--- config.mk ---
export PLATFORM = ihp-sg13g2
export DESIGN_NAME = load_store_unit
export DESIGN_NICKNAME = d
export VERILOG_FILES = /design/src/rtl/load_store_unit.sv
export SDC_FILE = /design/constraint.sdc
export NUM_CORES = 1
export LEC_CHECK = 0
export ABC_AREA = 1
export BUFFER_PORTS_ARGS = -buffer_cell sg13g2_buf_2
export CORE_ASPECT_RATIO = 0.75
export CORE_MARGIN = 25
export CORE_UTILIZATION = 46
export CTS_CLUSTER_DIAMETER = 50
export DETAILED_ROUTE_END_ITERATION = 8
export HOLD_SLACK_MARGIN = 0.02
export PLACE_DENSITY = 0.85
export SETUP_SLACK_MARGIN = 0.2
export SLEW_MARGIN = 10
export SYNTH_ARGS = -nofsm -noshare
export SYNTH_HDL_FRONTEND = slang
export SYNTH_SLANG_ARGS = --single-unit
--- constraint.sdc ---
create_clock -name clk_w_i -period 2.4 [get_ports clk_w_i]
set_input_delay 0.24 -clock clk_w_i [delete_from_list [all_inputs] [get_ports clk_w_i]]
set_output_delay 0.24 -clock clk_w_i [all_outputs]
set_load 0.05 [all_outputs]
--- src/rtl/load_store_unit.sv ---
// load_store_unit: memory stage of the single-cycle RV32I core.
// Turns one load or store per instruction into a registered req/ack bus
// transaction. It steers byte and halfword lanes, sign- or zero-extends
// load data, and flags misaligned accesses. stall_w_o_h holds the core
// until the access completes.
// Optional feature: define LSU_TIMEOUT_EN to abandon a request that has
// waited TIMEOUT_CYC cycles for ack, and report it on bus_err_w_o_h.
module load_store_unit #(
    parameter int TIMEOUT_CYC = 64
) (
    input  logic        clk_w_i,
    input  logic        res_w_i_h,
    input  logic        mem_rd_w_i_h,
    input  logic        mem_wr_w_i_h,
    input  logic [2:0]  funct_3_w_i,
    input  logic [31:0] addr_w_i,
    input  logic [31:0] wr_data_w_i,
    output logic [31:0] ld_data_w_o,
    output logic        stall_w_o_h,
    output logic        misalign_w_o_h,
    output logic        bus_err_w_o_h,
    output logic        bus_req_w_o_h,
    output logic        bus_we_w_o_h,
    output logic [31:0] bus_addr_w_o,
    output logic [31:0] bus_wdata_w_o,
    output logic [3:0]  bus_be_w_o,
    input  logic        bus_ack_w_i_h,
    input  logic [31:0] bus_rdata_w_i
);

    typedef enum logic [1:0] {
        ST_IDLE = 2'd0,
        ST_REQ  = 2'd1,
        ST_DONE = 2'd2
    } state_t;

    state_t      state_q, state_d;
    logic        bus_req_q, bus_req_d;
    logic        bus_we_q, bus_we_d;
    logic [31:0] bus_addr_q, bus_addr_d;
    logic [31:0] bus_wdata_q, bus_wdata_d;
    logic [3:0]  bus_be_q, bus_be_d;
    logic [31:0] ld_data_q, ld_data_d;
    logic        misalign_q, misalign_d;
    logic [2:0]  funct_3_q, funct_3_d;
    logic [1:0]  offset_q, offset_d;

    logic        op_w;
    logic        aligned_w;
    logic [3:0]  lane_be_w;
    logic [31:0] lane_wdata_w;
    logic [15:0] ld_lane_w;
    logic [31:0] ld_ext_w;

`ifdef LSU_TIMEOUT_EN
    logic        bus_err_q, bus_err_d;
    logic [7:0]  tmo_cnt_q, tmo_cnt_d;
`else
    logic [7:0]  tmo_cfg_unused;
    assign tmo_cfg_unused = 8'(TIMEOUT_CYC);
`endif

    // A store wins over a load if control raises both; either one is an access.
    assign op_w = mem_wr_w_i_h | mem_rd_w_i_h;

    // Halfwords need an even address and words need a word address; bytes are always aligned.
    always_comb begin
        aligned_w = 1'b1;
        if (funct_3_w_i[1]) begin
            aligned_w = (addr_w_i[1:0] == 2'b00);
        end else if (funct_3_w_i[0]) begin
            aligned_w = ~addr_w_i[0];
        end
    end

    // Replicate store data across all lanes and enable only the lanes the access covers.
    always_comb begin
        lane_be_w    = 4'b1111;
        lane_wdata_w = wr_data_w_i;
        if (!funct_3_w_i[1]) begin
            if (funct_3_w_i[0]) begin
                lane_be_w    = 4'b0011 << addr_w_i[1:0];
                lane_wdata_w = {2{wr_data_w_i[15:0]}};
            end else begin
                lane_be_w    = 4'b0001 << addr_w_i[1:0];
                lane_wdata_w = {4{wr_data_w_i[7:0]}};
            end
        end
    end

    // Shift the addressed bytes of the read word down to bit 0, then extend them to 32 bits.
    always_comb begin
        ld_lane_w = 16'(bus_rdata_w_i >> {offset_q, 3'b000});
        ld_ext_w  = bus_rdata_w_i;
        if (!funct_3_q[1]) begin
            if (funct_3_q[0]) begin
                ld_ext_w = {{16{ld_lane_w[15] & ~funct_3_q[2]}}, ld_lane_w[15:0]};
            end else begin
                ld_ext_w = {{24{ld_lane_w[7] & ~funct_3_q[2]}}, ld_lane_w[7:0]};
            end
        end
    end

    // Next-state and next-output logic; every output is registered except stall.
    always_comb begin
        state_d     = state_q;
        bus_req_d   = bus_req_q;
        bus_we_d    = bus_we_q;
        bus_addr_d  = bus_addr_q;
        bus_wdata_d = bus_wdata_q;
        bus_be_d    = bus_be_q;
        ld_data_d   = ld_data_q;
        funct_3_d   = funct_3_q;
        offset_d    = offset_q;
        misalign_d  = 1'b0;
`ifdef LSU_TIMEOUT_EN
        bus_err_d   = 1'b0;
        tmo_cnt_d   = tmo_cnt_q;
`endif
        case (state_q)
            ST_IDLE: begin
                if (op_w) begin
                    funct_3_d = funct_3_w_i;
                    offset_d  = addr_w_i[1:0];
                    if (aligned_w) begin
                        bus_req_d   = 1'b1;
                        bus_we_d    = mem_wr_w_i_h;
                        bus_addr_d  = {addr_w_i[31:2], 2'b00};
                        bus_be_d    = lane_be_w;
                        bus_wdata_d = lane_wdata_w;
`ifdef LSU_TIMEOUT_EN
                        tmo_cnt_d   = 8'd0;
`endif
                        state_d     = ST_REQ;
                    end else begin
                        misalign_d = 1'b1;
                        state_d    = ST_DONE;
                    end
                end
            end
            ST_REQ: begin
                if (bus_ack_w_i_h) begin
                    bus_req_d = 1'b0;
                    if (!bus_we_q) begin
                        ld_data_d = ld_ext_w;
                    end
                    state_d = ST_DONE;
                end
`ifdef LSU_TIMEOUT_EN
                else if (tmo_cnt_q == 8'(TIMEOUT_CYC - 1)) begin
                    bus_req_d = 1'b0;
                    bus_err_d = 1'b1;
                    state_d   = ST_DONE;
                end else begin
                    tmo_cnt_d = tmo_cnt_q + 8'd1;
                end
`endif
            end
            ST_DONE: begin
                state_d = ST_IDLE;
            end
            default: begin
                state_d = ST_IDLE;
            end
        endcase
    end

    // State and output registers; reset abandons any access in flight.
    always_ff @(posedge clk_w_i or posedge res_w_i_h) begin
        if (res_w_i_h) begin
            state_q     <= ST_IDLE;
            bus_req_q   <= 1'b0;
            bus_we_q    <= 1'b0;
            bus_addr_q  <= 32'd0;
            bus_wdata_q <= 32'd0;
            bus_be_q    <= 4'd0;
            ld_data_q   <= 32'd0;
            misalign_q  <= 1'b0;
            funct_3_q   <= 3'd0;
            offset_q    <= 2'd0;
`ifdef LSU_TIMEOUT_EN
            bus_err_q   <= 1'b0;
            tmo_cnt_q   <= 8'd0;
`endif
        end else begin
            state_q     <= state_d;
            bus_req_q   <= bus_req_d;
            bus_we_q    <= bus_we_d;
            bus_addr_q  <= bus_addr_d;
            bus_wdata_q <= bus_wdata_d;
            bus_be_q    <= bus_be_d;
            ld_data_q   <= ld_data_d;
            misalign_q  <= misalign_d;
            funct_3_q   <= funct_3_d;
            offset_q    <= offset_d;
`ifdef LSU_TIMEOUT_EN
            bus_err_q   <= bus_err_d;
            tmo_cnt_q   <= tmo_cnt_d;
`endif
        end
    end

    // Stall is combinational so the core freezes in the same cycle it presents an access.
    assign stall_w_o_h = ~res_w_i_h &
                         (((state_q == ST_IDLE) & op_w) | (state_q == ST_REQ));

    assign ld_data_w_o    = ld_data_q;
    assign misalign_w_o_h = misalign_q;
    assign bus_req_w_o_h  = bus_req_q;
    assign bus_we_w_o_h   = bus_we_q;
    assign bus_addr_w_o   = bus_addr_q;
    assign bus_wdata_w_o  = bus_wdata_q;
    assign bus_be_w_o     = bus_be_q;
`ifdef LSU_TIMEOUT_EN
    assign bus_err_w_o_h  = bus_err_q;
`else
    assign bus_err_w_o_h  = 1'b0;
`endif

endmodule
--- ihp-sg13g2_excerpts/config.mk ---
# From ihp-sg13g2/config.mk (excerpt)
# The design's config.mk overrides what is set with ?=.
export DONT_USE_CELLS += \
sg13g2_lgcp_1 \
sg13g2_sighold \
sg13g2_slgcp_1 \
sg13g2_dfrbp_2
export IO_PLACER_V ?= Metal2
export IO_PLACER_H ?= Metal3
export CORE_MARGIN ?= 17.5
export PLACE_DENSITY ?= 0.65
export MIN_ROUTING_LAYER    ?= Metal2
export MAX_ROUTING_LAYER    ?= Metal5
--- ihp-sg13g2_excerpts/tech.lef ---
# From ihp-sg13g2/lef/sg13g2_tech.lef (excerpt)
LAYER Metal2
  TYPE ROUTING ;
  DIRECTION VERTICAL ;
  PITCH 0.48 ;
  WIDTH 0.20 ;
END Metal2
LAYER Metal3
  TYPE ROUTING ;
  DIRECTION HORIZONTAL ;
  PITCH 0.42 ;
  WIDTH 0.20 ;
END Metal3
LAYER Metal4
  TYPE ROUTING ;
  DIRECTION VERTICAL ;
  PITCH 0.48 ;
  WIDTH 0.20 ;
END Metal4
LAYER Metal5
  TYPE ROUTING ;
  DIRECTION HORIZONTAL ;
  PITCH 0.42 ;
  WIDTH 0.20 ;
END Metal5
# From ihp-sg13g2/lef/sg13g2_stdcell.lef (excerpt)
SITE CoreSite
  CLASS CORE ;
  SIZE 0.48 BY 3.78 ;
END CoreSite
--- ihp-sg13g2_excerpts/setRC.tcl ---
# From ihp-sg13g2/setRC.tcl (excerpt)
# kohm/um and pF/um, for estimates until the routed wires are extracted.
set_layer_rc -layer Metal2 -resistance 2.53519E-03 -capacitance 1.69121E-04
set_layer_rc -layer Metal3 -resistance 1.54329E-03 -capacitance 1.82832E-04
set_layer_rc -layer Metal4 -resistance 6.31424E-04 -capacitance 1.66454E-04
set_layer_rc -layer Metal5 -resistance 6.84051E-04 -capacitance 8.57431E-05
set_wire_rc -signal -resistance 2.07259E-03 -capacitance 1.73072E-04
set_wire_rc -clock -resistance 2.48603E-03 -capacitance 1.44812E-04
--- ihp-sg13g2_excerpts/cells.lib ---
/* An excerpt, not the whole library; the values are those that the flow read. Cells: for some kinds
   of gate, the type with the most total area after synthesis (run 1). Some cells of the worst setup
   path after layout (run 1) are included. Delay tables are given for some arcs of that path, cut to
   the rows and columns near its slews and loads. Where several tables fit an arc's edges, the
   slowest sets its delay; tables that set no delay on this path are left out. Other cells,
   attributes and tables are omitted. */
/* ihp-sg13g2/lib/sg13g2_stdcell_typ_1p20V_25C.lib */
library (sg13g2_stdcell_typ_1p20V_25C) {
  delay_model : table_lookup;
  capacitive_load_unit (1,pf);
  leakage_power_unit : "1pW";
  time_unit : "1ns";
  voltage_unit : "1V";
  nom_temperature : 25;
  nom_voltage : 1.2;
  operating_conditions (sg13g2_stdcell_typ_1p20V_25C) {
    process : 1;
    temperature : 25;
    voltage : 1.2;
  }
  lu_table_template (TIMING_DELAY_7x7ds1) {
    variable_1 : input_net_transition;
    variable_2 : total_output_net_capacitance;
  }
  cell (sg13g2_a21oi_1) {
    area : 9.072;
    cell_leakage_power : 114.477;
    pin (Y) {
      direction : "output";
      function : "!((A1*A2)+B1)";
      max_capacitance : 0.3;
    }
    pin (A1) {
      direction : "input";
      capacitance : 0.00301392;
    }
    pin (A2) {
      direction : "input";
      capacitance : 0.00304949;
    }
    pin (B1) {
      direction : "input";
      capacitance : 0.00287829;
    }
  }
  cell (sg13g2_dfrbpq_1) {
    area : 48.9888;
    cell_leakage_power : 510.516;
    pin (Q) {
      direction : "output";
      function : "IQ";
      max_capacitance : 0.3;
      timing () {
        related_pin : "CLK";
        timing_sense : non_unate;
        timing_type : rising_edge;
        cell_rise (TIMING_DELAY_7x7ds1) {
          index_1 ("0.0186, 0.0966, 0.174");
          index_2 ("0.001, 0.0234");
          values ( \
            "0.156312, 0.221556", \
            "0.193883, 0.259702", \
            "0.219552, 0.28525" \
          );
        }
      }
    }
    pin (CLK) {
      direction : "input";
      capacitance : 0.00276968;
    }
    pin (D) {
      direction : "input";
      capacitance : 0.00141962;
    }
    pin (RESET_B) {
      direction : "input";
      capacitance : 0.00508666;
    }
    ff (IQ,IQN) {
      clear : "RESET_B'";
      clocked_on : "CLK";
      next_state : "D";
    }
  }
  cell (sg13g2_inv_1) {
    area : 5.4432;
    pin (Y) {
      direction : "output";
      function : "!(A)";
      max_capacitance : 0.3;
      timing () {
        related_pin : "A";
        timing_sense : negative_unate;
        timing_type : combinational;
        cell_fall (TIMING_DELAY_7x7ds1) {
          index_1 ("0.174, 0.3294");
          index_2 ("0.001, 0.0234");
          values ( \
            "0.0504068, 0.151895", \
            "0.0639681, 0.20284" \
          );
        }
      }
    }
    pin (A) {
      direction : "input";
      capacitance : 0.00286745;
    }
  }
  cell (sg13g2_mux2_1) {
    area : 18.144;
    cell_leakage_power : 246.339;
    pin (X) {
      direction : "output";
      function : "(!S*A0)+(S*A1)";
      max_capacitance : 0.3;
      timing () {
        related_pin : "S";
        timing_sense : negative_unate;
        timing_type : combinational;
        when : "(A0 * !A1)";
        cell_fall (TIMING_DELAY_7x7ds1) {
          index_1 ("0.174, 0.3294, 0.6408");
          index_2 ("0.001, 0.0234, 0.039");
          values ( \
            "0.193266, 0.259153, 0.295551", \
            "0.223782, 0.289763, 0.326061", \
            "0.268417, 0.334422, 0.370815" \
          );
        }
      }
    }
    pin (A0) {
      direction : "input";
      capacitance : 0.00278055;
    }
    pin (A1) {
      direction : "input";
      capacitance : 0.00288461;
    }
    pin (S) {
      direction : "input";
      capacitance : 0.00505031;
    }
  }
  cell (sg13g2_nand2_1) {
    area : 7.2576;
    cell_leakage_power : 81.2456;
    pin (Y) {
      direction : "output";
      function : "!(A*B)";
      max_capacitance : 0.3;
    }
    pin (A) {
      direction : "input";
      capacitance : 0.00288593;
    }
    pin (B) {
      direction : "input";
      capacitance : 0.00297812;
    }
  }
  cell (sg13g2_nor2_2) {
    area : 10.8864;
    pin (Y) {
      direction : "output";
      function : "!(A+B)";
      max_capacitance : 0.3;
      timing () {
        related_pin : "B";
        timing_sense : negative_unate;
        timing_type : combinational;
        cell_fall (TIMING_DELAY_7x7ds1) {
          index_1 ("0.0186, 0.0966");
          index_2 ("0.001, 0.0234");
          values ( \
            "0.0197571, 0.0476104", \
            "0.0386333, 0.0870498" \
          );
        }
      }
    }
    pin (A) {
      direction : "input";
      capacitance : 0.00580332;
    }
    pin (B) {
      direction : "input";
      capacitance : 0.00560432;
    }
  }
  cell (sg13g2_o21ai_1) {
    area : 9.072;
    cell_leakage_power : 126.64;
    pin (Y) {
      direction : "output";
      function : "!((A1+A2)*B1)";
      max_capacitance : 0.3;
      timing () {
        related_pin : "B1";
        timing_sense : negative_unate;
        timing_type : combinational;
        when : "(!A1 * A2)";
        cell_rise (TIMING_DELAY_7x7ds1) {
          index_1 ("0.0186, 0.0966");
          index_2 ("0.001, 0.0234");
          values ( \
            "0.0262113, 0.103863", \
            "0.049992, 0.147256" \
          );
        }
      }
    }
    pin (A1) {
      direction : "input";
      capacitance : 0.00337155;
    }
    pin (A2) {
      direction : "input";
      capacitance : 0.0033406;
    }
    pin (B1) {
      direction : "input";
      capacitance : 0.00320963;
    }
  }
}
=== After elaboration in Yosys (flattened, before gate mapping) ===
Index checks and enable logic that the tools add are counted.

* Register bits after elaboration: 108
* Bits in latches: 0
* RAM bits: 0
* Bits in read-only memories: 0
* Input port bits: 104
* Logic and storage cells: 54
* Memories: 0

* $add $sub $neg: 0
* $mul: 0
* Divide/modulo/power cells: 0
* Order comparisons: 0
* Eq/ne operators: 4
* Shift operators: 3
* Muxes and demuxes: 19
* Bitwise logic cells: 10
* Reductions and logical operators: 8

{| class="wikitable"
|+ Operators by type and width
! kind !! number
|-
| $mux W32 || 4
|-
| $shr A32 B5 Y16 || 1
|-
| $mux W1 || 8
|-
| $mux W4 || 2
|-
| $mux W2 || 3
|-
| $ne A2 B2 Y1 const B || 3
|-
| $reduce_and A3 Y1 || 2
|-
| $and A1 B1 Y1 || 4
|-
| $logic_not A2 Y1 || 2
|-
| $not A1 Y1 || 4
|-
| $pmux W2 S2 || 1
|-
| $reduce_and A2 Y1 || 2
|-
| $reduce_and A4 Y1 || 1
|-
| $shl A1 B2 Y4 const A || 1
|-
| $shl A2 B2 Y4 const A || 1
|-
| $eq A2 B1 Y1 const B || 1
|-
| $or A1 B1 Y1 || 2
|-
| $pmux W1 S2 || 1
|-
| $reduce_bool A2 Y1 || 1
|}

=== Longest topological paths before layout ===
Gate-level depths: netlist (run 1).

* Depth after elaboration: 6
* Gate-level depth with buffers: 10

=== Least setup slack after synthesis (run 1) ===
Ideal clock, no wire load.

* Path kind: input-to-output
* Start: input mem_wr_w_i_h
* End: output stall_w_o_h
* Data arrival time: 0.854 ns
* Data required time: 2.160 ns
* Path slack: 1.306 ns
* Cell stages on the path: 3
* Cells stage by stage: o21ai_1 buf_1 a21oi_1

* Word-level cells in the longest chain between the ends: 4

{| class="wikitable"
|+ RTL lines
! element !! RTL line !! RTL
|-
| from (decl) || 14 || <nowiki>input logic mem_wr_w_i_h,</nowiki>
|-
| $or A1 B1 Y1 || 64 || <nowiki>assign op_w = mem_wr_w_i_h | mem_rd_w_i_h;</nowiki>
|-
| $and A1 B1 Y1 || 205 || <nowiki>(((state_q == ST_IDLE) & op_w) | (state_q == ST_REQ));</nowiki>
|-
| $or A1 B1 Y1 || 205 ||
|-
| $and A1 B1 Y1 || 204 || <nowiki>assign stall_w_o_h = ~res_w_i_h &</nowiki>
|-
| to (decl) || 19 || <nowiki>output logic stall_w_o_h,</nowiki>
|}

Every way passes these cells.

=== Worst setup path after layout (run 1) ===
* Start: register state_q[1]
* End: register bus_wdata_q[16], in the netlist bus_wdata_w_o[16]

* Word-level cells in the longest chain between the ends: 2

{| class="wikitable"
|+ RTL lines
! element !! RTL line !! RTL
|-
| from (decl) || 37 || <nowiki>state_t state_q, state_d;</nowiki>
|-
| from (signal assigned) || 186 || <nowiki>state_q <= state_d;</nowiki>
|-
| $logic_not A2 Y1 || 120 || <nowiki>case (state_q)</nowiki>
|-
| $reduce_and A3 Y1 (no source line) || -- ||
|-
| to (signal assigned) || 190 || <nowiki>bus_wdata_q <= bus_wdata_d;</nowiki>
|-
| to (decl) || 41 || <nowiki>logic [31:0] bus_wdata_q, bus_wdata_d;</nowiki>
|}

Every way passes these cells.
A chain may end at the register's enable or synchronous reset.

=== Cells and area after synthesis (run 1), for the excerpt's cell types ===
{| class="wikitable"
|+ Instances and area
! cell !! number !! total area (um2)
|-
| dfrbpq_1 || 108 || 5290.8
|-
| mux2_1 || 51 || 925.3
|-
| nand2_1 || 115 || 834.6
|-
| a21oi_1 || 56 || 508.0
|-
| o21ai_1 || 50 || 453.6
|-
| inv_1 || 45 || 244.9
|-
| nor2_2 || 2 || 21.8
|-
| types not in the excerpt (18) || 140 || 1503.8
|-
| all cells || 567 || 9782.9
|}

=== Slew, load and delay along the final worst setup path (run 1) ===
Loads are pin plus wire capacitance. Wire resistance can move a delay away from a plain table lookup.

* Path kind: reg-to-reg
* Clock arrival at the launching flip-flop: 0.2956 ns

{| class="wikitable"
|+ Arcs
! cell !! timing arc !! edge in and out !! wire delay to the input (ns) !! input slew (ns) !! fanout !! output load (pF) !! cell delay (ns) !! arrival at the output (ns)
|-
| dfrbpq_1 || CLK -> Q || rise -> rise || 0.0000 || 0.0289 || 3 || 0.0169 || 0.2076 || 0.5032
|-
| nor2_2 || B -> Y || rise -> fall || 0.0001 || 0.0766 || 3 || 0.0138 || 0.0583 || 0.5616
|-
| o21ai_1 || B1 -> Y || fall -> rise || 0.0002 || 0.0392 || 5 || 0.0217 || 0.1090 || 0.6708
|-
| inv_1 || A -> Y || rise -> fall || 0.0003 || 0.2402 || 1 || 0.0035 || 0.0693 || 0.7403
|-
| nand2_1 || B -> Y || fall -> rise || 0.0000 || 0.0511 || 8 || 0.0405 || 0.1554 || 0.8958
|-
| buf_1 || A -> X || rise -> rise || 0.0006 || 0.1736 || 8 || 0.0408 || 0.2187 || 1.1150
|-
| buf_1 || A -> X || rise -> rise || 0.0006 || 0.1718 || 7 || 0.0433 || 0.2256 || 1.3413
|-
| buf_1 || A -> X || rise -> rise || 0.0005 || 0.1819 || 8 || 0.0426 || 0.2255 || 1.5672
|-
| mux2_1 || S -> X || rise -> fall || 0.0006 || 0.1788 || 1 || 0.0017 || 0.1963 || 1.7642
|}

* Data arrival time: 1.7642 ns
* Data required time: 2.5830 ns
* Path slack: 0.8188 ns

==> results of run 1 <==
-- cell usage after synthesis --
library cell / instances / area share
nor2b_1: 1 / 0.00093
buf_2: 5 / 0.0046
o21ai_1: 50 / 0.046
dfrbpq_1: 108 / 0.54
inv_2: 4 / 0.0030
buf_4: 12 / 0.018
buf_8: 6 / 0.014
nor3_1: 1 / 0.00093
mux2_1: 51 / 0.095
inv_1: 45 / 0.025
a22oi_1: 8 / 0.0089
nand3b_1: 2 / 0.0026
nand2_2: 6 / 0.0067
nor2_2: 2 / 0.0022
nand2_1: 115 / 0.085
a21oi_2: 10 / 0.015
buf_1: 16 / 0.012
a21o_1: 9 / 0.012
tielo: 1 / 0.00074
nand2b_1: 10 / 0.0093
inv_4: 1 / 0.0011
nor2_1: 21 / 0.016
buf_16: 1 / 0.0046
nand3_1: 26 / 0.024
a21oi_1: 56 / 0.052
-- power groups by stage --
stage,registers (W),clock network [W],logic (W)
floorplan,0.00518,0,0.00128
global placement,0.00396,0,0.00346
detailed placement,0.00396,0,0.00353
CTS,0.00396,0.00154,0.00353
global route,0.00403,0.00161,0.00373
finish,0.00395,0.00152,0.00352
-- how the worst max path moves through the flow --
stage | from | to | slack, ns | depth (start not counted)
6_report | state_q[1] | bus_wdata_w_o[16] | 0.82 | 8
3_3_place_gp | mem_wr_w_i_h | bus_wdata_w_o[16] | 0.77 | 8
5_1_grt | state_q[1] | bus_wdata_w_o[3] | 0.70 | 9
2_1_floorplan | res_w_i_h | bus_addr_w_o[10] | 1.01 | 1
4_1_cts | state_q[1] | bus_wdata_w_o[16] | 0.86 | 8
3_5_place_dp | mem_wr_w_i_h | bus_wdata_w_o[16] | 0.69 | 8
-- routing by layer --
| layer | track usage | up-vias | routed length (microns) |
|---|---|---|---|
| Metal1 | - | 2453 | - |
| Metal2 | 0.1833 | 2122 | 11540 |
| Metal3 | 0.1536 | 85 | 12660 |
| Metal4 | 0 | 0 | 338 |
| Metal5 | 0 | - | 0 |
-- kinds of logic after synthesis --
kind of cell           synth area share
DFF                              0.5408
AOI/OAI and AO/OA                0.1337
buffers and inverters           0.08253
muxes                           0.09459
other                         0.0007419
and+or+nand+nor                  0.1476
-- per-stage QoR --
step / hold slack [ns] / cell area [sq um] / power [W] / utilization / cells
6_report: 0.1304 / 12390 / 0.008984 / 0.5928 / 820
2_1_floorplan: 0.3095 / 9800 / 0.006463 / - / 569
4_1_cts: 0.1093 / 12390 / 0.009027 / 0.5928 / 820
5_1_grt: 0.1035 / 12390 / 0.009371 / 0.5928 / 820
3_3_place_gp: 0.2820 / 11620 / 0.007421 / 0.5559 / 799
3_5_place_dp: 0.2833 / 11620 / 0.007490 / 0.5559 / 799
-- sequential cells by signal, indices dropped and copies added, names as in the netlist --
register	count
bus_wdata_w_o	32
funct_3_q	3
bus_addr_w_o	30
bus_we_w_o_h	1
bus_be_w_o	4
bus_req_w_o_h	1
offset_q	2
ld_data_w_o	32
state_q	2
misalign_w_o_h	1
-- layout by cell type, fill, tap and decap left out --
master	n
buf_1	61
a21oi_1	56
inv_2	5
nand2_1	115
tielo	3
nor2_2	2
o21ai_1	50
a21oi_2	10
buf_2	209
nor3_1	1
buf_16	16
nand3_1	26
nand2_2	6
inv_1	48
nand3b_1	2
nand2b_1	10
mux2_1	51
nor2_1	21
inv_4	1
buf_8	1
a22oi_1	8
dfrbpq_1	108
nor2b_1	1
a21o_1	9
-- cell type report --
class	instances	area (sq um)
clock inverters	4	21.77
flip-flops and latches	108	5291
inverters	50	286.7
clock buffers	17	749.3
tie cells	3	21.77
fillers	1082	8510
repair buffers	270	2339
multi-input cells	368	3678
==> metrics, run 1 <==
Die H=176.3 microns; Slew HR=0.8473; CTS resizes=0; Worst-Margin Slew=0.3829 ns; unrepaired setup endpoints after global routing=no; WL/cell=29.92 microns; min Tclk post-route=1.581 ns; synthesized instance count=567; combinational power share=0.391; antenna cells=0; depth of the worst hold-timing path=2; final setup TNS=0 ns; drt pass-1 iters=4; critical-path cell list=nor2_2 > o21ai_1 > inv_1 > nand2_1 > buf_1 > buf_1 > buf_1 > mux2_1; final period utilization=0.6588; CTS Sinks=108; port bufs=205; Synth Warn #=1; I/O pins=209; GP Congestion=0.5955; Post-layout nets=922; worst setup path category=reg -> reg; failing checks=fanout limit; fmax=632.4 MHz; Max FO, Critical Path=8; Post-CTS Setup Inserts=0; synthesized area per cell=17.25 sq um; row count=33; Clock Skews=0.005138 ns; Net Sw Power=0.003251 W; mapped cell area=0.009783 sq mm; Worst Setup End Kind=register; Clock transition at path regs=0.03 ns; clock latency on the worst-skew pair=0.30 ns; Area Overhead vs Synth=26.61%; leak pwr=624.5 nW; sequential share of power=0.439; Routed Antenna Nets=0; crit path buf inv count=4; Hold Crit Start=addr_w_i[12]; Post-Place Setup Slack=0.6881 ns; RR Endpoint=bus_wdata_w_o[16]; Initial Utilization=0.4682; CTS tree=done; max-fanout violation count=1; CP dominant cell by count=buf_1; cts bufs inserted=17; pins over their slew limit=0; clock share of power=0.169; pwr dens=725.3 mW/mm^2; Tapcells=0; CP max-delay cell=buf_1; Max Root-Sink Buffers=2; initial DRC count=227; Worst path top cell family by delay=buffers and inverters; HPWL Detailed=20.45 mm; H-tree Lvls=4; post-synthesis register bit count=108; largest net degree at the start of global routing=17; vias in the first global route=4953; Vias=4660; hold_buf cts=0; CP Data Required Time=2.58 ns; total grt overflow=0; CTS root buffer=buf_8; Worst setup SP type=register; share of layout cells above drive strength 1=0.3049; path depth of the worst reg2reg path=8; final wirelength=24.54 mm; VDD IR max=0.008833 V; outcome=complete, but fails checks; Total GRT Usage=0.08358; crit path DAT=1.76 ns; initial antenna violation count=0; Worst R2R Start=state_q[1]; Core Box Area=0.02090 sq mm; internal power=0.005733 W; DRC viols=0; smallest setup slack after layout=0.8188 ns; DIE WIDTH=218.4 microns; Hold Fails Final Rpt=0; Final Setup Violations=0; max_cap viols=0; DR vias/cell=5.683; global-route wire length before repair=35.63 mm; CP max stage delay=0.23 ns; Hold EP=bus_addr_w_o[12]; Cell variety after synth=25; Worst R2R Setup Slack=0.82 ns; Total Die Area=0.03850 sq mm; Sw Share=0.3618; Hold WC Path Type=in -> reg; sequential share of the synthesized area=0.5408
Note: power is estimated with default switching activity, not from simulation.
==> run 2: changes to the inputs <==
--- a/config.mk
+++ b/config.mk
@@ -5,7 +5,7 @@
 export SDC_FILE = /design/constraint.sdc
 export NUM_CORES = 1
 export LEC_CHECK = 0
-export ABC_AREA = 1
+export ABC_AREA = 0
 export BUFFER_PORTS_ARGS = -buffer_cell sg13g2_buf_2
 export CORE_ASPECT_RATIO = 0.75
 export CORE_MARGIN = 25
==> constraint.sdc (replaced) <==
create_clock -name clk_w_i -period 1.3 [get_ports clk_w_i]
set_input_delay 0.13 -clock clk_w_i [delete_from_list [all_inputs] [get_ports clk_w_i]]
set_output_delay 0.13 -clock clk_w_i [all_outputs]
set_load 0.05 [all_outputs]
==> run 2 against run 1 <==
Compared with the run above: the run still ends with fanout limit unresolved; global-route usage is 0.56 points higher; setup slack worse by 0.68 ns; wire length increased by 5.6%; core utilization rose by 6.2 points; sequential share of layout area shrank 2.0 points; count of clock-buffer cells in the layout unchanged; hold slack worse by 0.096 ns; register-to-register slack lost 0.68 ns; non-clock buffer count up 53; total power is 85% higher; critical path type unchanged; largest power group unchanged; highest routed layer unchanged.
==> metrics, run 2 <==
outcome=complete, but fails checks; failing checks=fanout limit; mapped cell area=0.009400 sq mm (-3.9%); global-route wire length before repair=37.53 mm (+5.4%); CTS root buffer=buf_8; GP Congestion=0.5798 (-2.6%); total grt overflow=0 (unchanged); Synth Warn #=1 (unchanged); pwr dens=1279 mW/mm^2 (+76%); initial DRC count=317 (+40%); design area=0.01301 sq mm (+5.0%); Initial Utilization=0.4734 (+0.005233); Die H=173.8 microns (-1.4%); Area Overhead vs Synth=38.37%; final setup TNS=0 ns (unchanged); cts bufs inserted=17 (unchanged); CTS tree=done; leak pwr=545.3 nW (-13%); Util after Layout=0.6551 (+0.06229); DIE WIDTH=215.1 microns (-1.5%); Routed Antenna Nets=0 (unchanged); Max FO, Critical Path=8 (unchanged); Worst-Margin Slew=0.3443 ns (-0.03861 ns); Hold WC Path Type=in -> reg; most frequent cells in the layout=buf_2 (230), dfrbpq_1 (104), mux2_1 (80); HPWL Detailed=20.62 mm (+0.83%); share of layout cells above drive strength 1=0.3465 (+0.04167); Final Setup Violations=0 (unchanged); top-area cell type share of the netlist area=0.5629 (+0.02206); Hold Fails Final Rpt=0 (unchanged); antenna cells=0 (unchanged); port bufs=205 (unchanged); CTS Sinks=108 (unchanged); final period utilization=0.8928 (+0.2340); DR vias/cell=6.208 (+9.2%); I/O pins=209 (unchanged); synth top area cells=dfrbpq_1 (56%), mux2_1 (15%), o21ai_1 (3.8%); smallest setup slack after layout=0.1394 ns (-0.6794 ns); pins over their slew limit=0 (unchanged); Vias=4855 (+4.2%); largest area contributor in the netlist=dfrbpq_1; Clock transition at path regs=0.03 ns (about the same); ys flop type=dfrbpq_1; Post-Place Setup Slack=0.009574 ns (-0.6785 ns); synthesized area per cell=19.79 sq um (+15%); max_cap viols=0 (unchanged); Hold Crit Start=addr_w_i[15]; Layout Cells excl Fill=782 (-4.6%); Core Box Area=0.01986 sq mm (-5.0%); Tapcells=0 (unchanged); Total GRT Usage=0.08921 (+0.005625); H-tree Lvls=4 (unchanged); crit path launch=offset_q[1]; Post-layout nets=884 (-4.1%); fmax=861.6 MHz (+36%); largest net degree at the start of global routing=17 (unchanged); CP Data Required Time=1.47 ns (-1.11 ns); row count=32 (-3.0%); DRC viols=0 (unchanged); vias in the first global route=5033 (+1.6%); Worst setup SP type=register; max-fanout violation count=1 (unchanged); most common cell after layout, fill and taps aside=buf_2; final wirelength=25.91 mm (+5.6%); Worst R2R Start=offset_q[1]; drt pass-1 iters=4 (unchanged); Clock Skews=0.005281 ns (+0.0001433 ns); Cell variety after synth=29 (+16%); worst setup path category=reg -> reg; Worst R2R Setup Slack=0.14 ns (-0.68 ns); WL/cell=33.13 microns (+11%); sequential share of the synthesized area=0.5629 (+0.02206); clock latency on the worst-skew pair=0.30 ns (about the same); synthesized instance count=475 (-16%); Total Die Area=0.03738 sq mm (-2.9%); most frequent cell after synthesis=dfrbpq_1; Post-synth top cells=dfrbpq_1 (108), mux2_1 (80), nand2_1 (42), o21ai_1 (39), nand3_1 (33); min Tclk post-route=1.161 ns (-0.4206 ns); Slew HR=0.8627 (+0.01540); Post-DP Area=0.01146 sq mm (-1.3%); unrepaired setup endpoints after global routing=yes; crit path DAT=1.33 ns (-0.43 ns); VDD IR max=0.01383 V (+57%); post-synthesis register bit count=108 (unchanged); Worst Setup End Kind=register; initial antenna violation count=0 (unchanged); Max Root-Sink Buffers=2 (unchanged); dpl cells=712 (-11%)
==> run 2: cell types whose count changed after synthesis, sizes merged, moves of 10 or more <==
| cell | before | now |
|---|---|---|
| o21ai | 50 | 39 |
| a22oi | 8 | 21 |
| mux2 | 51 | 80 |
| inv | 50 | 10 |
| and2 | 0 | 10 |
| a221oi | 0 | 10 |
| nand2 | 121 | 42 |
| nor2b | 1 | 18 |
| a21oi | 66 | 20 |
==> run 2: path summary, 6_finish.rpt <==
kind                                      to  cells after the start
max in group asynchronous    ld_data_w_o[19]                      4
min in group asynchronous        offset_q[1]                      2
min reg2reg                bus_wdata_w_o[20]                      2
min                         bus_addr_w_o[15]                      2
max                          ld_data_w_o[16]                      6
max reg2reg                  ld_data_w_o[16]                      6
==> run 2: cell type report <==
cell class	count	area, sq um
repair buffers	323	3166
inverters	10	59.88
clock buffers	17	749.3
multi-input cells	317	3690
tie cells	3	21.77
clock inverters	4	21.77
fillers	921	6849
flip-flops and latches	108	5298
==> run 2: repair_timing <==
action                                 in CTS  in global routing
endpoints found under the hold margin      17                  9
pin swaps                                   7                  8
gates resized for setup                    17                 26
setup buffers                              10                 13
setup endpoints to repair                  63                 81
hold buffers                               17                  9
==> run 2: per-layer routing <==
metal	up-vias	GRT usage	routed length, microns
Metal5	-	0	0
Metal4	0	0.002548	840
Metal3	165	0.1398	11090
Metal2	2318	0.2224	13980
Metal1	2372	-	-
==> run 2: through the flow <==
step | power (W) | hold slack (ns)
floorplan | 0.01156 | 0.2115
global placement | 0.01343 | 0.2713
detailed placement | 0.01361 | 0.2769
CTS | 0.01652 | 0.02039
global route | 0.01732 | 0.02101
finish | 0.01664 | 0.03466
==> run 2: logic make-up (layout without fill, tap and decap cells) <==
family          after synthesis  in the layout  share of synthesized area
flops                       108            108                     0.5629
buf+inv                      49            354                    0.04594
simple gates                145            145                     0.1340
other cells                   1              3                  0.0007721
mux                          81             81                     0.1585
compound gates               91             91                    0.09797
==> run 2: critical path, cell delays in order (launching register included) <==
cell and delay (ns):
dfrbpq_2 0.21, mux2_1 0.20, a221oi_1 0.19, nand3b_1 0.12
buf_2 0.12, buf_8 0.10, nand3_1 0.08
==> run 2: power breakdown <==
part           switching [W]  internal, W
clock               0.000933      0.00185
sequential          0.000623      0.00666
combinational        0.00422      0.00235
total                0.00578       0.0109
==> run 3: changes to the inputs <==
--- a/config.mk
+++ b/config.mk
@@ -9,11 +9,12 @@
 export BUFFER_PORTS_ARGS = -buffer_cell sg13g2_buf_2
 export CORE_ASPECT_RATIO = 0.75
 export CORE_MARGIN = 25
-export CORE_UTILIZATION = 46
+export CORE_UTILIZATION = 47
+export CTS_BUF_LIST = sg13g2_buf_4 sg13g2_buf_8
 export CTS_CLUSTER_DIAMETER = 50
 export DETAILED_ROUTE_END_ITERATION = 8
 export HOLD_SLACK_MARGIN = 0.02
-export PLACE_DENSITY = 0.85
+export PLACE_DENSITY = 0.87
 export SETUP_SLACK_MARGIN = 0.2
 export SLEW_MARGIN = 10
 export SYNTH_ARGS = -nofsm -noshare
==> run 3 against run 2 <==
Compared with the run above: the run still ends with fanout limit unresolved; setup slack better by 0.063 ns; wire length is 5.3% lower; non-clock buffer count down 32; combinational power about the same; first-iteration DRC count down 22%; core utilization is 3.6 points lower; critical path type unchanged; critical endpoint is now ld_data_w_o[30]; largest cell class unchanged.
==> metrics, run 3 (synthesis gave the netlist of run 2 again) <==
outcome=complete, but fails checks; failing checks=fanout limit; CP max stage delay=0.20 ns (about the same); DR vias/cell=6.241 (+0.53%); final wirelength=24.54 mm (-5.3%); Initial Utilization=0.4776 (+0.004189); VDD IR max=0.01298 V (-6.1%); Vias=4681 (-3.6%); Post-layout nets=852 (-3.6%); largest net degree at the start of global routing=17 (unchanged); Max Root-Sink Buffers=2 (unchanged); Final Setup Violations=0 (unchanged); Worst setup SP type=register; Clock transition at path regs=0.03 ns (about the same); GP Congestion=0.5693 (-1.8%); Worst R2R Start=state_q[1]; Total Die Area=0.03679 sq mm (-1.6%); Area Overhead vs Synth=29.63%; clock share of power=0.112 (-0.055); Max FO, Critical Path=8 (unchanged); Worst Setup End Kind=register; CP dominant cell by count=buf_4; initial DRC count=247 (-22%); number of fill cells=955 (+3.7%); min Tclk post-route=1.098 ns (-0.06283 ns); total grt overflow=0 (unchanged); WL/cell=32.72 microns (-1.2%); worst setup path category=reg -> reg; Metal4 WL=700 microns (-17%); critical-path cell list=nand3b_1 > buf_2 > or2_1 > buf_4 > buf_4 > nand2_1 > nand3_1; drt pass-1 iters=4 (unchanged); Total GRT Usage=0.08634 (-0.002869); CTS root buffer=buf_8; Sw Share=0.3605 (+0.01312); Worst R2R Setup Slack=0.20 ns (+0.06 ns); Clock Skews=0.004369 ns (-0.0009115 ns); CP max-delay cell=dfrbpq_2; final setup TNS=0 ns (unchanged); DIE WIDTH=213.3 microns (-0.82%); Slew HR=0.8693 (+0.006569); CTS Sinks=108 (unchanged); initial antenna violation count=0 (unchanged); CP Data Required Time=1.40 ns (-0.07 ns); WL Metal2=12.84 mm (-8.2%); pwr dens=1277 mW/mm^2 (-0.12%); Routed Antenna Nets=0 (unchanged); fmax=910.9 MHz (+5.7%); antenna cells=0 (unchanged); RR Endpoint=ld_data_w_o[30]; dpl cells=712 (unchanged); DR top layer=Metal4; H-tree Lvls=4 (unchanged); most common cell after layout, fill and taps aside=buf_2; Layout Cells excl Fill=750 (-4.1%); row count=32 (unchanged); internal power=0.009954 W (-8.3%); I/O pins=209 (unchanged); crit path DAT=1.19 ns (-0.14 ns); CTS tree=done; max_cap viols=0 (unchanged); clock latency on the worst-skew pair=0.23 ns (-0.07 ns); Core Box Area=0.01968 sq mm (-0.88%); most frequent cells in the layout=buf_2 (224), dfrbpq_1 (104), mux2_1 (80); Hold Fails Final Rpt=0 (unchanged); sequential share of power=0.468 (+0.031); global-route wire length before repair=35.31 mm (-5.9%); Net Sw Power=0.005612 W (-2.9%); HPWL Detailed=20.49 mm (-0.62%); crit path launch=state_q[1]; vias in the first global route=4791 (-4.8%); final period utilization=0.8445 (-0.04833); Hold WC Path Type=in -> reg; pins over their slew limit=0 (unchanged); leak pwr=565.8 nW (+3.7%); Tapcells=0 (unchanged); Die H=172.5 microns (-0.76%); DRC viols=0 (unchanged); hold_buf cts=0 (-17); Critical Path End=ld_data_w_o[30]; unrepaired setup endpoints after global routing=yes; max-fanout violation count=1 (unchanged); routed wl Metal3=11.00 mm (-0.74%); cts bufs inserted=17 (unchanged); combinational power share=0.421 (+0.026); share of layout cells above drive strength 1=0.3547 (+0.008119); path depth of the worst reg2reg path=7 (+1); port bufs=205 (unchanged); Worst-Margin Slew=0.3278 ns (-0.01647 ns)
## run 3: critical path, delay by kind of cell, from the launching register on
family                 cells  cell delay [ns]
AND/OR/NAND/NOR            4             0.45
flip-flops                 1             0.20
buffers and inverters      3             0.32
## run 3: worst min path at each step
stage          cells after the start               from  slack (ns)                 to
6_report                           2      bus_ack_w_i_h        0.07         state_q[0]
5_1_grt                            2      bus_ack_w_i_h        0.06         state_q[0]
4_1_cts                            2      bus_ack_w_i_h        0.06         state_q[0]
3_5_place_dp                       2  bus_wdata_w_o[16]        0.28  bus_wdata_w_o[16]
3_3_place_gp                       1         state_q[1]        0.27         state_q[1]
2_1_floorplan                      1      bus_ack_w_i_h        0.21         state_q[0]
## run 3: final cells by class
| class | instances | area (sq um) | share of cell area |
|---|---|---|---|
| flip-flops and latches | 108 | 5298 | 0.4348 |
| multi-input cells | 317 | 3701 | 0.3038 |
| repair buffers | 291 | 2682 | 0.2201 |
| clock buffers | 17 | 401.0 | 0.03291 |
| inverters | 10 | 59.88 | 0.004914 |
| clock inverters | 4 | 21.77 | 0.001787 |
| tie cells | 3 | 21.77 | 0.001787 |
## run 3: per-layer routing
layer   up-vias  GRT usage
Metal1     2318          -
Metal3      141     0.1391
Metal4        0          0
Metal5        -          0
Metal2     2222     0.2152
## run 3: what timing repair did
action                                  CTS  global route
endpoints found under the setup margin   76            90
hold endpoints to repair                  0             0
setup buffers                             4            13
pin swaps                                 3            11
gates resized for setup                  22            28
## run 3: per-stage QoR
stage	total power (W)	setup WS [ns]	util	cell area [sq um]	hold slack (ns)
after floorplan	0.01156	0.2436	-	9420	0.2115
after global placement	0.01342	0.1253	0.5807	11430	0.2733
after detailed placement	0.01359	0.08363	0.5807	11430	0.2816
after CTS	0.01540	0.2004	0.6069	11950	0.05839
after global routing	0.01620	0.1304	0.6191	12190	0.06049
final	0.01557	0.2022	0.6191	12190	0.06971
## run 3: power groups by stage
stage	registers [W]	logic [W]	clock network, W
2_1_floorplan	0.00952	0.00204	0
4_1_cts	0.00729	0.00635	0.00176
3_5_place_dp	0.00730	0.00629	0
3_3_place_gp	0.00725	0.00618	0
6_report	0.00728	0.00655	0.00174
5_1_grt	0.00742	0.00690	0.00187
